<file path="src/rtl/ring_decoder.sv">
`default_nettype none
// ============================================================================
// Module   : ring_decoder
// Brief    : Receive-side checker for a one-hot ring counter. Samples the ring
//            word on enabled edges. It converts the word to a binary index,
//            checks that the word is one-hot and is a one-position left
//            rotation of the previous word, and tracks lock, laps and errors.
// Options  : RING_DECODER_ERRCNT_EN - build the saturating 8-bit err_count
//            register. When the macro is undefined, err_count is tied to zero.
// Revision : 1.0 - initial release
// ============================================================================
module ring_decoder #(
   parameter int word_size  = 8,
   parameter int lock_count = 4,
   parameter int lap_w      = 8
) (
   input  logic                         clock,
   input  logic                         reset,
   input  logic                         enable,
   input  logic [word_size-1:0]         ring,
   output logic [$clog2(word_size)-1:0] index,
   output logic                         valid,
   output logic                         onehot_err,
   output logic                         seq_err,
   output logic                         locked,
   output logic [lap_w-1:0]             lap_count,
   output logic [7:0]                   err_count
);

   localparam int                   c_idx_w   = $clog2(word_size);
   localparam logic [word_size-1:0] c_one     = word_size'(1);
   localparam logic [lap_w-1:0]     c_lap_one = lap_w'(1);
   localparam logic [7:0]           c_lock    = 8'(lock_count);

   typedef enum logic [1:0] {
      SEEK = 2'd0,
      SYNC = 2'd1,
      LOCK = 2'd2
   } state_t;

   state_t               r_state,      w_state_nxt;
   logic [word_size-1:0] r_expected,   w_expected_nxt;
   logic [7:0]           r_good_cnt,   w_good_nxt;
   logic [c_idx_w-1:0]   r_index,      w_index_nxt;
   logic                 r_valid,      w_valid_nxt;
   logic                 r_onehot_err, w_onehot_err_nxt;
   logic                 r_seq_err,    w_seq_err_nxt;
   logic                 r_locked,     w_locked_nxt;
   logic [lap_w-1:0]     r_lap_count,  w_lap_nxt;

   logic                 w_onehot;
   logic [word_size-1:0] w_rot;
   logic [c_idx_w-1:0]   w_pos;
   logic [7:0]           w_good_inc;

   // Clearing the lowest set bit leaves zero only when exactly one bit is set.
   assign w_onehot   = (ring != '0) && ((ring & (ring - c_one)) == '0);
   assign w_rot      = {ring[word_size-2:0], ring[word_size-1]};
   assign w_good_inc = r_good_cnt + 8'd1;

   // Binary position of the set bit. The result is used only when the word is one-hot.
   always_comb begin
      w_pos = '0;
      for (int i = 0; i < word_size; i++) begin
         if (ring[i]) begin
            w_pos = c_idx_w'(i);
         end
      end
   end

   // Next-state and next-output logic. A disabled edge holds everything and clears the pulses.
   always_comb begin
      w_state_nxt      = r_state;
      w_expected_nxt   = r_expected;
      w_good_nxt       = r_good_cnt;
      w_index_nxt      = r_index;
      w_valid_nxt      = r_valid;
      w_onehot_err_nxt = 1'b0;
      w_seq_err_nxt    = 1'b0;
      w_lap_nxt        = r_lap_count;
      if (enable) begin
         if (!w_onehot) begin
            // A malformed word invalidates any tracking. Start the search again.
            w_onehot_err_nxt = 1'b1;
            w_valid_nxt      = 1'b0;
            w_state_nxt      = SEEK;
            w_good_nxt       = 8'd0;
         end else begin
            w_index_nxt = w_pos;
            w_valid_nxt = 1'b1;
            case (r_state)
               SYNC, LOCK: begin
                  if (ring == r_expected) begin
                     w_expected_nxt = w_rot;
                     if (r_state == SYNC) begin
                        w_good_nxt = w_good_inc;
                        if (w_good_inc == c_lock) begin
                           w_state_nxt = LOCK;
                        end
                     end else if (ring[0]) begin
                        w_lap_nxt = r_lap_count + c_lap_one;
                     end
                  end else begin
                     // The word is one-hot but out of sequence. Re-seed from it.
                     w_seq_err_nxt  = 1'b1;
                     w_expected_nxt = w_rot;
                     w_good_nxt     = 8'd0;
                     w_state_nxt    = SYNC;
                  end
               end
               default: begin
                  // SEEK: the first good word only seeds the prediction.
                  w_expected_nxt = w_rot;
                  w_good_nxt     = 8'd0;
                  w_state_nxt    = SYNC;
               end
            endcase
         end
      end
      w_locked_nxt = (w_state_nxt == LOCK);
   end

   // State and output registers. Reset takes priority over any sample.
   always_ff @(posedge clock) begin
      if (reset) begin
         r_state      <= SEEK;
         r_expected   <= '0;
         r_good_cnt   <= 8'd0;
         r_index      <= '0;
         r_valid      <= 1'b0;
         r_onehot_err <= 1'b0;
         r_seq_err    <= 1'b0;
         r_locked     <= 1'b0;
         r_lap_count  <= '0;
      end else begin
         r_state      <= w_state_nxt;
         r_expected   <= w_expected_nxt;
         r_good_cnt   <= w_good_nxt;
         r_index      <= w_index_nxt;
         r_valid      <= w_valid_nxt;
         r_onehot_err <= w_onehot_err_nxt;
         r_seq_err    <= w_seq_err_nxt;
         r_locked     <= w_locked_nxt;
         r_lap_count  <= w_lap_nxt;
      end
   end

`ifdef RING_DECODER_ERRCNT_EN
   logic [7:0] r_err_count;

   // Error counter. It counts either pulse and stops at 255.
   always_ff @(posedge clock) begin
      if (reset) begin
         r_err_count <= 8'd0;
      end else if ((w_onehot_err_nxt || w_seq_err_nxt) && (r_err_count != 8'hFF)) begin
         r_err_count <= r_err_count + 8'd1;
      end
   end

   assign err_count = r_err_count;
`else
   assign err_count = 8'd0;
`endif

   assign index      = r_index;
   assign valid      = r_valid;
   assign onehot_err = r_onehot_err;
   assign seq_err    = r_seq_err;
   assign locked     = r_locked;
   assign lap_count  = r_lap_count;

endmodule
`default_nettype wire

</file>
<file path="config.mk">
export PLATFORM = ihp-sg13g2
export DESIGN_NAME = ring_decoder
export DESIGN_NICKNAME = d
export VERILOG_FILES = /design/src/rtl/ring_decoder.sv
export SDC_FILE = /design/constraint.sdc
export NUM_CORES = 1
export LEC_CHECK = 0
export BUFFER_PORTS_ARGS = -buffer_cell sg13g2_buf_2
export CORE_ASPECT_RATIO = 0.9
export CORE_UTILIZATION = 34
export CTS_BUF_LIST = sg13g2_buf_8
export DETAILED_ROUTE_END_ITERATION = 6
export PLACE_DENSITY_LB_ADDON = 0.15
export SLEW_MARGIN = 5
export SYNTH_ARGS = -nofsm -noshare
export SYNTH_HDL_FRONTEND = slang
export SYNTH_SLANG_ARGS = --single-unit
</file>
<file path="constraint.sdc">
create_clock -name clock -period 2.1 [get_ports clock]
set_input_delay 0.315 -clock clock [delete_from_list [all_inputs] [get_ports clock]]
set_output_delay 0.315 -clock clock [all_outputs]
set_load 0.005 [all_outputs]
</file>
==> impl_results.md, run 1 <==
* Vias in the first global route at ~1,700
* Min-Delay Path Class: register to register
* Period utilization at 68.3%
* Leak at approximately 0.38 uW
* # Taps at 0
* Vias per std cell at roughly 5.4
* Final Hold Fails at 0
* Fmax at around 700 MHz
* Post-cts sizing count at 0
* Dpl hpwl at ~4800 um
* Remaining Overflow, GRT at 0
* Slew @ Worst Pin at ~0.40 ns
* Core Region at about 0.01 mm^2
* Post-synthesis mux area share at under 10%
* Sequential fraction of the synthesis area at roughly 46%
* Most frequent cells in the layout: dfrbpq_1, tiehi, nand2_1
* Yosys reg bits at 33
* Detail Route Metal3 WL at 2820 um
* Fin nets at a little over 300
* DRT Wirelength at between 6000 and 7000 um
* Syn Area/Cell at around 15 um^2
* Total Power at approximately 1400 uW
* Compound-Gate Fraction of Synth Area at approximately a tenth
* Dominant cell type by area after synthesis: dfrbpq_1
* Die area at roughly 0.019 mm^2
* Synth area leaders: dfrbpq_1, nand2_1, xor2_1, nor2_1, a21oi_1
* TritonRoute pass-1 iters at 4
* PwrDens at around 350 mW/mm^2
* Post-route DRC violation count at 0
* Detail Route Antenna Nets at 0
* Via Count at 1,603
* Crit path capture type: register
* Total Routing Usage GR at under 10%
* Num CTS Buffers at 9
* Ports at 34
* Clock sink count at 33
* WHS at roughly 0.3 ns
* PortBufs at 25
* TritonCTS clock tree: done
* Synth top area share at about 46%
* H-Tree Depth at 3
* Diodes inserted at 0
* CP Class: input pin to register
* Placed cells at approximately 280
* DR iter-0 viols at 68
* Synth warnings at 1
* Worst VDD drop at 3710 uV
* Worst endpoint data arrival time at 1.46 ns
* WP data required at 2.13 ns
* Largest net degree at the start of global routing at 9
* Slew Limit Headroom at a little over four fifths
* First-pass GRT wire length at 10,200 um
* Share of layout cells above drive strength 1 at between 10% and 20%
* Die X at around 140 um
* Startpoint Class: input pin
* Synthesized netlist cell count at 228
* Wire length per cell at approximately 21 um
* GP Congestion at about 0.47
* Worst-path clk slew at around 0.030 ns
* Distinct cells, synth at 32
* XOR/XNOR Fraction of Synth Area at roughly 6.6%
* Clock root buffer: buf_8
* Non-Filler Instances at 297
* Slew Limit Fails at 0
* Initial Util at around a third
* Worst skew pair latency at 0.17 ns
* Final design utilization at 41.0%
* Hold Buf Count CTS at 0
* Outcome: complete, no violations
* Final Setup Violations at 0
* Setup TNS at 0 ns
* Worst-path fanout max at 8
* Antenna violations before repair at 0
* Clock skew at between 0.003 and 0.004 ns
* WL Metal2 at approximately 3400 um
* Largest family of logic cells by synthesized area: simple AND/OR/NAND/NOR gates
* Area delta synth->final at 17.2%
* Metal4 wire length at 20 um
* Total setup buffers inserted after CTS at 0
* Max-fanout violation count at 0
* Synthesized area at 0.00352 mm^2
* Max Root-Sink Buffers at 2
* Rows at 25
* Minimum clock period after layout at 1.43 ns
* Die Y at about 130 um
* Max-Cap Viols at 0
* Post-synthesis simple-gate area fraction at 27.6%
* RSZ-0062 raised after global routing: no
-- registers in the layout (all words and copies together) (netlist names) --
name and cells:
r_state 2, seq_err 1, locked 1, valid 1
index 3, onehot_err 1, lap_count 8, r_good_cnt 8
r_expected 8
-- critical path, cell delays in order --
cell     delay (ns)
buf_2          0.09
nor4_2         0.20
xnor2_1        0.12
mux2_2         0.17
nor2_1         0.14
a22oi_1        0.27
o21ai_1        0.15
-- routing by layer --
metal	up-vias	GRT usage, %	share of wire, %
Metal2	713	12.1	54
Metal1	882	-	-
Metal5	-	0	0
Metal4	0	0	0.32
Metal3	8	8.03	45
-- synthesized netlist by cell type --
master     n
nor2b_1    3
nor4_2     4
o21ai_1   15
nand2b_1   2
nor3_2     2
nand3_1    7
dfrbpq_1  33
nor3_1     6
a221oi_1   1
nor4_1     4
xor2_1    14
a21oi_1   15
mux2_1     1
and2_1    10
buf_2      1
or2_1      4
buf_1     12
xnor2_1    2
nand2_1   28
buf_4      1
a22oi_1    8
mux2_2     1
inv_1     13
nor2_1    23
and3_1     2
tiehi      1
buf_8      4
nor2_2     1
nand4_1    6
and4_2     1
and4_1     2
tielo      1
-- through the flow --
stage / worst slack [ns] / cell area, um^2
floorplan: 0.791 / 3800
global placement: 0.474 / 3880
detailed placement: 0.478 / 3880
CTS: 0.659 / 4130
global route: 0.505 / 4130
finish: 0.666 / 4130
-- final cells by class --
type | count | area, um^2
multi-input combinational | 162 | 1610
fill | 653 | 5940
timing repair buffer | 32 | 278
inverter | 13 | 70.8
clock inverter | 7 | 38.1
tie | 41 | 298
sequential | 33 | 1620
clock buffer | 9 | 212
-- where the power goes --
part	internal [uW]	switching (uW)
combinational	17.9	39.8
clock	324	195
sequential	855	1.01
-- cells by family after synthesis --
logic type / count (synthesis)
buf+inv: 31
other cells: 2
simple gates: 105
mux: 2
xor+xnor: 16
flops: 33
compound gates: 39
-- path summary, 6_finish.rpt --
path	to	start	depth (start not counted)	slack [ns]
max	r_good_cnt[3]	ring[0]	7	0.67
min	valid	valid	2	0.31
max reg2reg	r_good_cnt[3]	r_expected[1]	6	0.72
min reg2reg	valid	valid	2	0.31
(Power assumes the default switching activity.)
==> inputs of run 2 (changes only) <==
==> constraint.sdc (replaced) <==
create_clock -name clock -period 1.4 [get_ports clock]
set_input_delay 0.21 -clock clock [delete_from_list [all_inputs] [get_ports clock]]
set_output_delay 0.21 -clock clock [all_outputs]
set_load 0.005 [all_outputs]
==> run 2 against run 1 <==
  * Hold slack worse by 0.063 ns
  * First-iteration DRC count is 22% lower
  * Clock skew is 0.0025 ns lower
  * Power is 50% higher
  * Clock power is 46% higher
  * Sequential power is 50% higher
  * Non-clock buffer count is 19 higher
  * Sequential share of layout area is 2.1 points lower
  * Sequential cell count stayed put
  * Worst setup slack worse by 0.57 ns
==> impl_results.md, run 2 (synthesis results as in run 1) <==
* Ports at 34
* Clock power share at between 30% and 40%
* Outcome: complete, no violations
* Remaining Overflow, GRT at 0
* Via Count at ~1,600
* Worst skew pair latency at between 0.15 and 0.2 ns
* Worst-path fanout max at 8
* Vias in the first global route at about 1,800
* Clock root buffer: buf_8
* First-pass GRT wire length at between 10,000 and 15,000 um
* CP Class: input pin to register
* Critical-path cell list: buf_8 > buf_8 > nor4_2 > buf_1 > nand2_1 > mux2_2 > nor2_1 > a22oi_1 > buf_4 > o21ai_1
* Die X at 142 um
* Final design utilization at 43.3%
* Flop pwr share at 59.8%
* Worst VDD drop at between 4000 and 5000 uV
* Num CTS Buffers at 9
* Hold EP: r_state[0]
* Core Region at around 0.010 mm^2
* WP data required at between 1 and 1.5 ns
* Detail Route Antenna Nets at 0
* Total Power at ~2100 uW
* DRT Wirelength at 6270 um
* Startpoint Class: input pin
* Reg2reg start: r_expected[3]
* Fin nets at around 320
* Minimum clock period after layout at roughly 1.3 ns
* PwrDens at 493 mW/mm^2
* Crit path capture type: register
* Slowest stage cell, crit path: nor4_2
* Final Setup Violations at 0
* GP Congestion at approximately 0.47
* Hold Path Stages at 2
* Post-route DRC violation count at 0
* Flop-to-flop setup slack at between 0.1 and 0.15 ns
* Area delta synth->final at 23.8%
* Largest net degree at the start of global routing at 9
* Max incr delay on CP at between 0.15 and 0.2 ns
* Placed cells at 298
* DR iter-0 viols at 53
* PortBufs at 25
* H-Tree Depth at 3
* Setup WS post-layout at around 0.095 ns
* # Taps at 0
* Most frequent cells in the layout: dfrbpq_1, tiehi, nand2_1
* Net Switching at ~340 uW
* Vias per std cell at between 5 and 6
* Fmax at 766 MHz
* Die Y at 132 um
* Setup TNS at 0 ns
* Die area at between 0.015 and 0.02 mm^2
* TritonCTS clock tree: done
* Share of layout cells above drive strength 1 at roughly 16%
* Clock skew at 0.00129 ns
* Slew @ Worst Pin at 0.177 ns
* Slew Limit Fails at 0
* Combinational power share at under 10%
* Antenna violations before repair at 0
* Diodes inserted at 0
* Sw Share at 15.8%
* Final Hold Fails at 0
* Max-Cap Viols at 0
* Total Routing Usage GR at between 4 and 5%
* Rows at 25
* Leak at between 0.3 and 0.4 uW
* Hold Crit Start: enable
* Min-Delay Path Class: input pin to register
* Max Root-Sink Buffers at 2
* Worst endpoint data arrival time at between 1 and 1.5 ns
* Dpl hpwl at roughly 5000 um
* Slew Limit Headroom at about 93%
* Non-Filler Instances at 316
* Initial Util at a little over a third
* Worst-path clk slew at about 0.03 ns
* Clock sink count at 33
* R2R cell count at 6
* Wire length per cell at 19.8 um
* Pre-CTS WS at -0.0825 ns
* Period utilization at between 90% and 100%
* TritonRoute pass-1 iters at 4
* Max-fanout violation count at 0
* RR Endpoint: r_good_cnt[4]
* Pint at around 1800 uW
* Critical Path Most Common Cell: buf_8
==> run 2: final cells by class <==
class,instances,area (um^2)
Timing Repair Buffer,51,508
Clock buffer,9,212
Inverter,13,70.8
Multi-Input combinational cell,162,1610
Sequential cell,33,1620
Clock inverter,7,38.1
Tie cell,41,298
Fill cell,651,5710
==> run 2: through the flow <==
stage	hold WS, ns	instance area (um^2)
after floorplan	0.285	3800
after global placement	0.295	4070
after global routing	0.250	4360
after detailed placement	0.293	4070
final	0.245	4360
after CTS	0.238	4320
==> run 2: timing repair <==
item | in CTS | in global routing
gates resized for setup | 0 | 3
hold buffers | 0 | 0
endpoints found under the setup margin | 0 | 8
setup buffers | 0 | 2
==> run 2: power groups by stage <==
stage	Combinational [uW]	Sequential, uW	Clock (uW)
2_1_floorplan	60.6	1290	0
3_3_place_gp	99.6	1290	0
3_5_place_dp	98.9	1290	0
4_1_cts	99.4	1280	781
5_1_grt	120	1280	824
6_report	105	1280	759
==> run 2: worst max path at each step <==
stage                             start       endpoint  slack [ns]  cells after the start
after floorplan                 ring[0]       index[1]        0.20                      8
after global placement          ring[3]  r_good_cnt[1]       -0.05                      9
after detailed placement        ring[3]  r_good_cnt[5]       -0.08                      9
after CTS                 r_expected[3]  r_good_cnt[4]        0.08                      6
after global routing            ring[3]  r_good_cnt[4]      -0.003                     10
final                           ring[3]  r_good_cnt[5]         0.1                     10
==> run 2: routing by layer <==
metal / routed length (um) / vias to the layer above / GRT usage [%]
Metal5: 0 / - / 0
Metal4: 54 / 0 / 0
Metal1: - / 919 / -
Metal3: 2850 / 11 / 8.28
Metal2: 3370 / 718 / 11.9
==> run 2: worst max-delay path, delay by kind of cell <==
kind            cells  cell delay, ns
simple gates        3            0.39
mux                 1            0.18
compound gates      2            0.19
buf+inv             4            0.38
==> inputs of run 3 (changes only) <==
--- a/config.mk
+++ b/config.mk
@@ -10,6 +10,7 @@
 export CORE_UTILIZATION = 34
 export CTS_BUF_LIST = sg13g2_buf_8
 export DETAILED_ROUTE_END_ITERATION = 6
+export MAX_ROUTING_LAYER = Metal4
 export PLACE_DENSITY_LB_ADDON = 0.15
 export SLEW_MARGIN = 5
 export SYNTH_ARGS = -nofsm -noshare
==> run 3 against run 2 <==
  * Count of clock-buffer cells in the layout unchanged
  * Cell area unchanged
  * Die area unchanged
  * Maximum frequency up 0.74%
  * Power about the same
  * Sequential cell count unchanged
  * Final cell count unchanged
  * Sequential share of layout area unchanged
  * Register-to-register slack about the same
  * Clock power about the same
  * Largest power group unchanged
  * Global-route usage up 1.9 points
  * Sequential power about the same
==> impl_results.md, run 3 (synthesis results as in run 1) <==
* Via Count at approximately 1,600
* Minimum clock period after layout at 1.30 ns
* Worst skew pair latency at approximately 0.17 ns
* Vias in the first global route at ~1,800
* Max incr delay on CP at between 0.15 and 0.2 ns
* Area delta synth->final at 23.8%
* Worst-path fanout max at 8
* Max-Cap Viols at 0
* Initial Util at a little over a third
* Detail Route Metal3 WL at between 2000 and 3000 um
* PortBufs at 25
* First-pass GRT wire length at 10,500 um
* Critical-path cell list: buf_8 > buf_8 > nor4_2 > buf_1 > nand2_1 > mux2_2 > nor2_1 > a22oi_1 > buf_4 > o21ai_1
* Ports at 34
* Fmax at 772 MHz
* Hold Buf Count CTS at 0
* Die X at between 100 and 150 um
* Remaining Overflow, GRT at 0
* DRT Wirelength at roughly 6300 um
* Die Y at approximately 130 um
* Setup TNS at 0 ns
* WP data required at between 1 and 1.5 ns
* Slew Limit Headroom at between 90% and 100%
* Vias per std cell at 5.20
* Share of layout cells above drive strength 1 at between 10% and 20%
* Sw Share at between 10% and 20%
* Clock power share at about a third
* Hold Crit Start: enable
* Max-fanout violation count at 0
* Slew @ Worst Pin at between 0.15 and 0.2 ns
* # Taps at 0
* Hold Path Stages at 2
* Clock root buffer: buf_8
* Startpoint Class: input pin
* Min-Delay Path Class: input pin to register
* Setup WS post-layout at 0.105 ns
* PwrDens at between 400 and 500 mW/mm^2
* Slowest stage cell, crit path: nor4_2
* Final Hold Fails at 0
* WHS at 0.245 ns
* Dpl hpwl at between 4000 and 5000 um
* Worst VDD drop at 4640 uV
* Post-route DRC violation count at 0
* Hold EP: r_state[0]
* TritonRoute pass-1 iters at 4
* Final Setup Violations at 0
* Most frequent cells in the layout: dfrbpq_1, tiehi, nand2_1
* Detail Route Antenna Nets at 0
* CP Class: input pin to register
* R2R cell count at 6
* Net Switching at roughly 340 uW
* Critical Path Most Common Cell: buf_8
* Largest net degree at the start of global routing at 9
* TritonCTS clock tree: done
* Worst endpoint data arrival time at 1.33 ns
* Diodes inserted at 0
* Filler Cells Inserted at between 600 and 700
* WL Metal2 at between 3000 and 4000 um
* Fin nets at approximately 320
* Leak at between 0.3 and 0.4 uW
* Rows at 25
* Pint at between 1500 and 2000 uW
* Worst-path clk slew at 0.03 ns
* Reg2reg start: r_expected[3]
* Die area at roughly 0.019 mm^2
* Metal4 wire length at ~49 um
* Clock sink count at 33
* Outcome: complete, no violations
* Crit path from: ring[3]
* RR Endpoint: r_good_cnt[2]
* DR iter-0 viols at 61
* H-Tree Depth at 3
* Flop-to-flop setup slack at approximately 0.14 ns
* Flop pwr share at between 50% and 60%
* GP Congestion at slightly below 0.6
* Num CTS Buffers at 9
* Pre-CTS WS at -0.0825 ns
* Core Region at 0.0101 mm^2
* Wire length per cell at between 15 and 20 um
* Antenna violations before repair at 0
* Slew Limit Fails at 0
* Total Routing Usage GR at under 10%
* Combinational power share at 4.9%
* Period utilization at ~93%
* Crit path capture type: register
* Max Root-Sink Buffers at 2
* Clock skew at ~0.0011 ns
[run 3: worst max-delay path by stage]
stage,to,slack (ns),cells past startpoint
global placement,r_good_cnt[1],-0.05,9
CTS,r_good_cnt[4],0.08,6
finish,r_good_cnt[5],0.10,10
floorplan,index[1],0.20,8
detailed placement,r_good_cnt[5],-0.08,9
global route,r_good_cnt[4],-0.003,10
[run 3: area by class of cell]
cell class | count | area (um^2) | area share (%)
Sequential cell | 33 | 1620 | 37.1
Inverter | 13 | 70.8 | 1.62
Clock buffer | 9 | 212 | 4.87
Timing Repair Buffer | 51 | 508 | 11.7
Tie cell | 41 | 298 | 6.83
Multi-Input combinational cell | 162 | 1610 | 37.1
Clock inverter | 7 | 38.1 | 0.874
[run 3: worst max-delay path, delay by kind of cell]
| family | cells | cell delay, ns |
|---|---|---|
| AND/OR/NAND/NOR | 3 | 0.39 |
| buffers and inverters | 4 | 0.38 |
| AO/OA/AOI/OAI | 2 | 0.18 |
| multiplexers | 1 | 0.17 |
[run 3: timing repair]
action	4_1_cts	5_1_grt
endpoints found under the setup margin	0	8
setup buffers	0	2
gates resized for setup	0	3
hold endpoints to repair	0	0
[run 3: through the flow]
stage,utilization [%],area (um^2),instances,total power [uW]
finish,43.3,4360,316,2150
global route,43.3,4360,316,2230
CTS,42.9,4320,314,2160
detailed placement,40.4,4070,298,1390
global placement,40.4,4070,298,1390
floorplan,-,3800,267,1350
[run 3: routing by layer]
metal   vias to the layer above  share of wire (%)  GRT usage [%]
Metal1                      918                  -              -
Metal2                      714                 54           12.1
Metal3                       10                 45           8.14
Metal4                        0               0.78              0
Metal5                        -                  0              -
[run 3: power groups by stage]
stage | clock network [uW] | logic, uW | registers, uW
2_1_floorplan | 0 | 60.6 | 1290
3_3_place_gp | 0 | 99.6 | 1290
3_5_place_dp | 0 | 98.9 | 1290
4_1_cts | 781 | 99.4 | 1280
5_1_grt | 825 | 120 | 1280
6_report | 759 | 105 | 1280
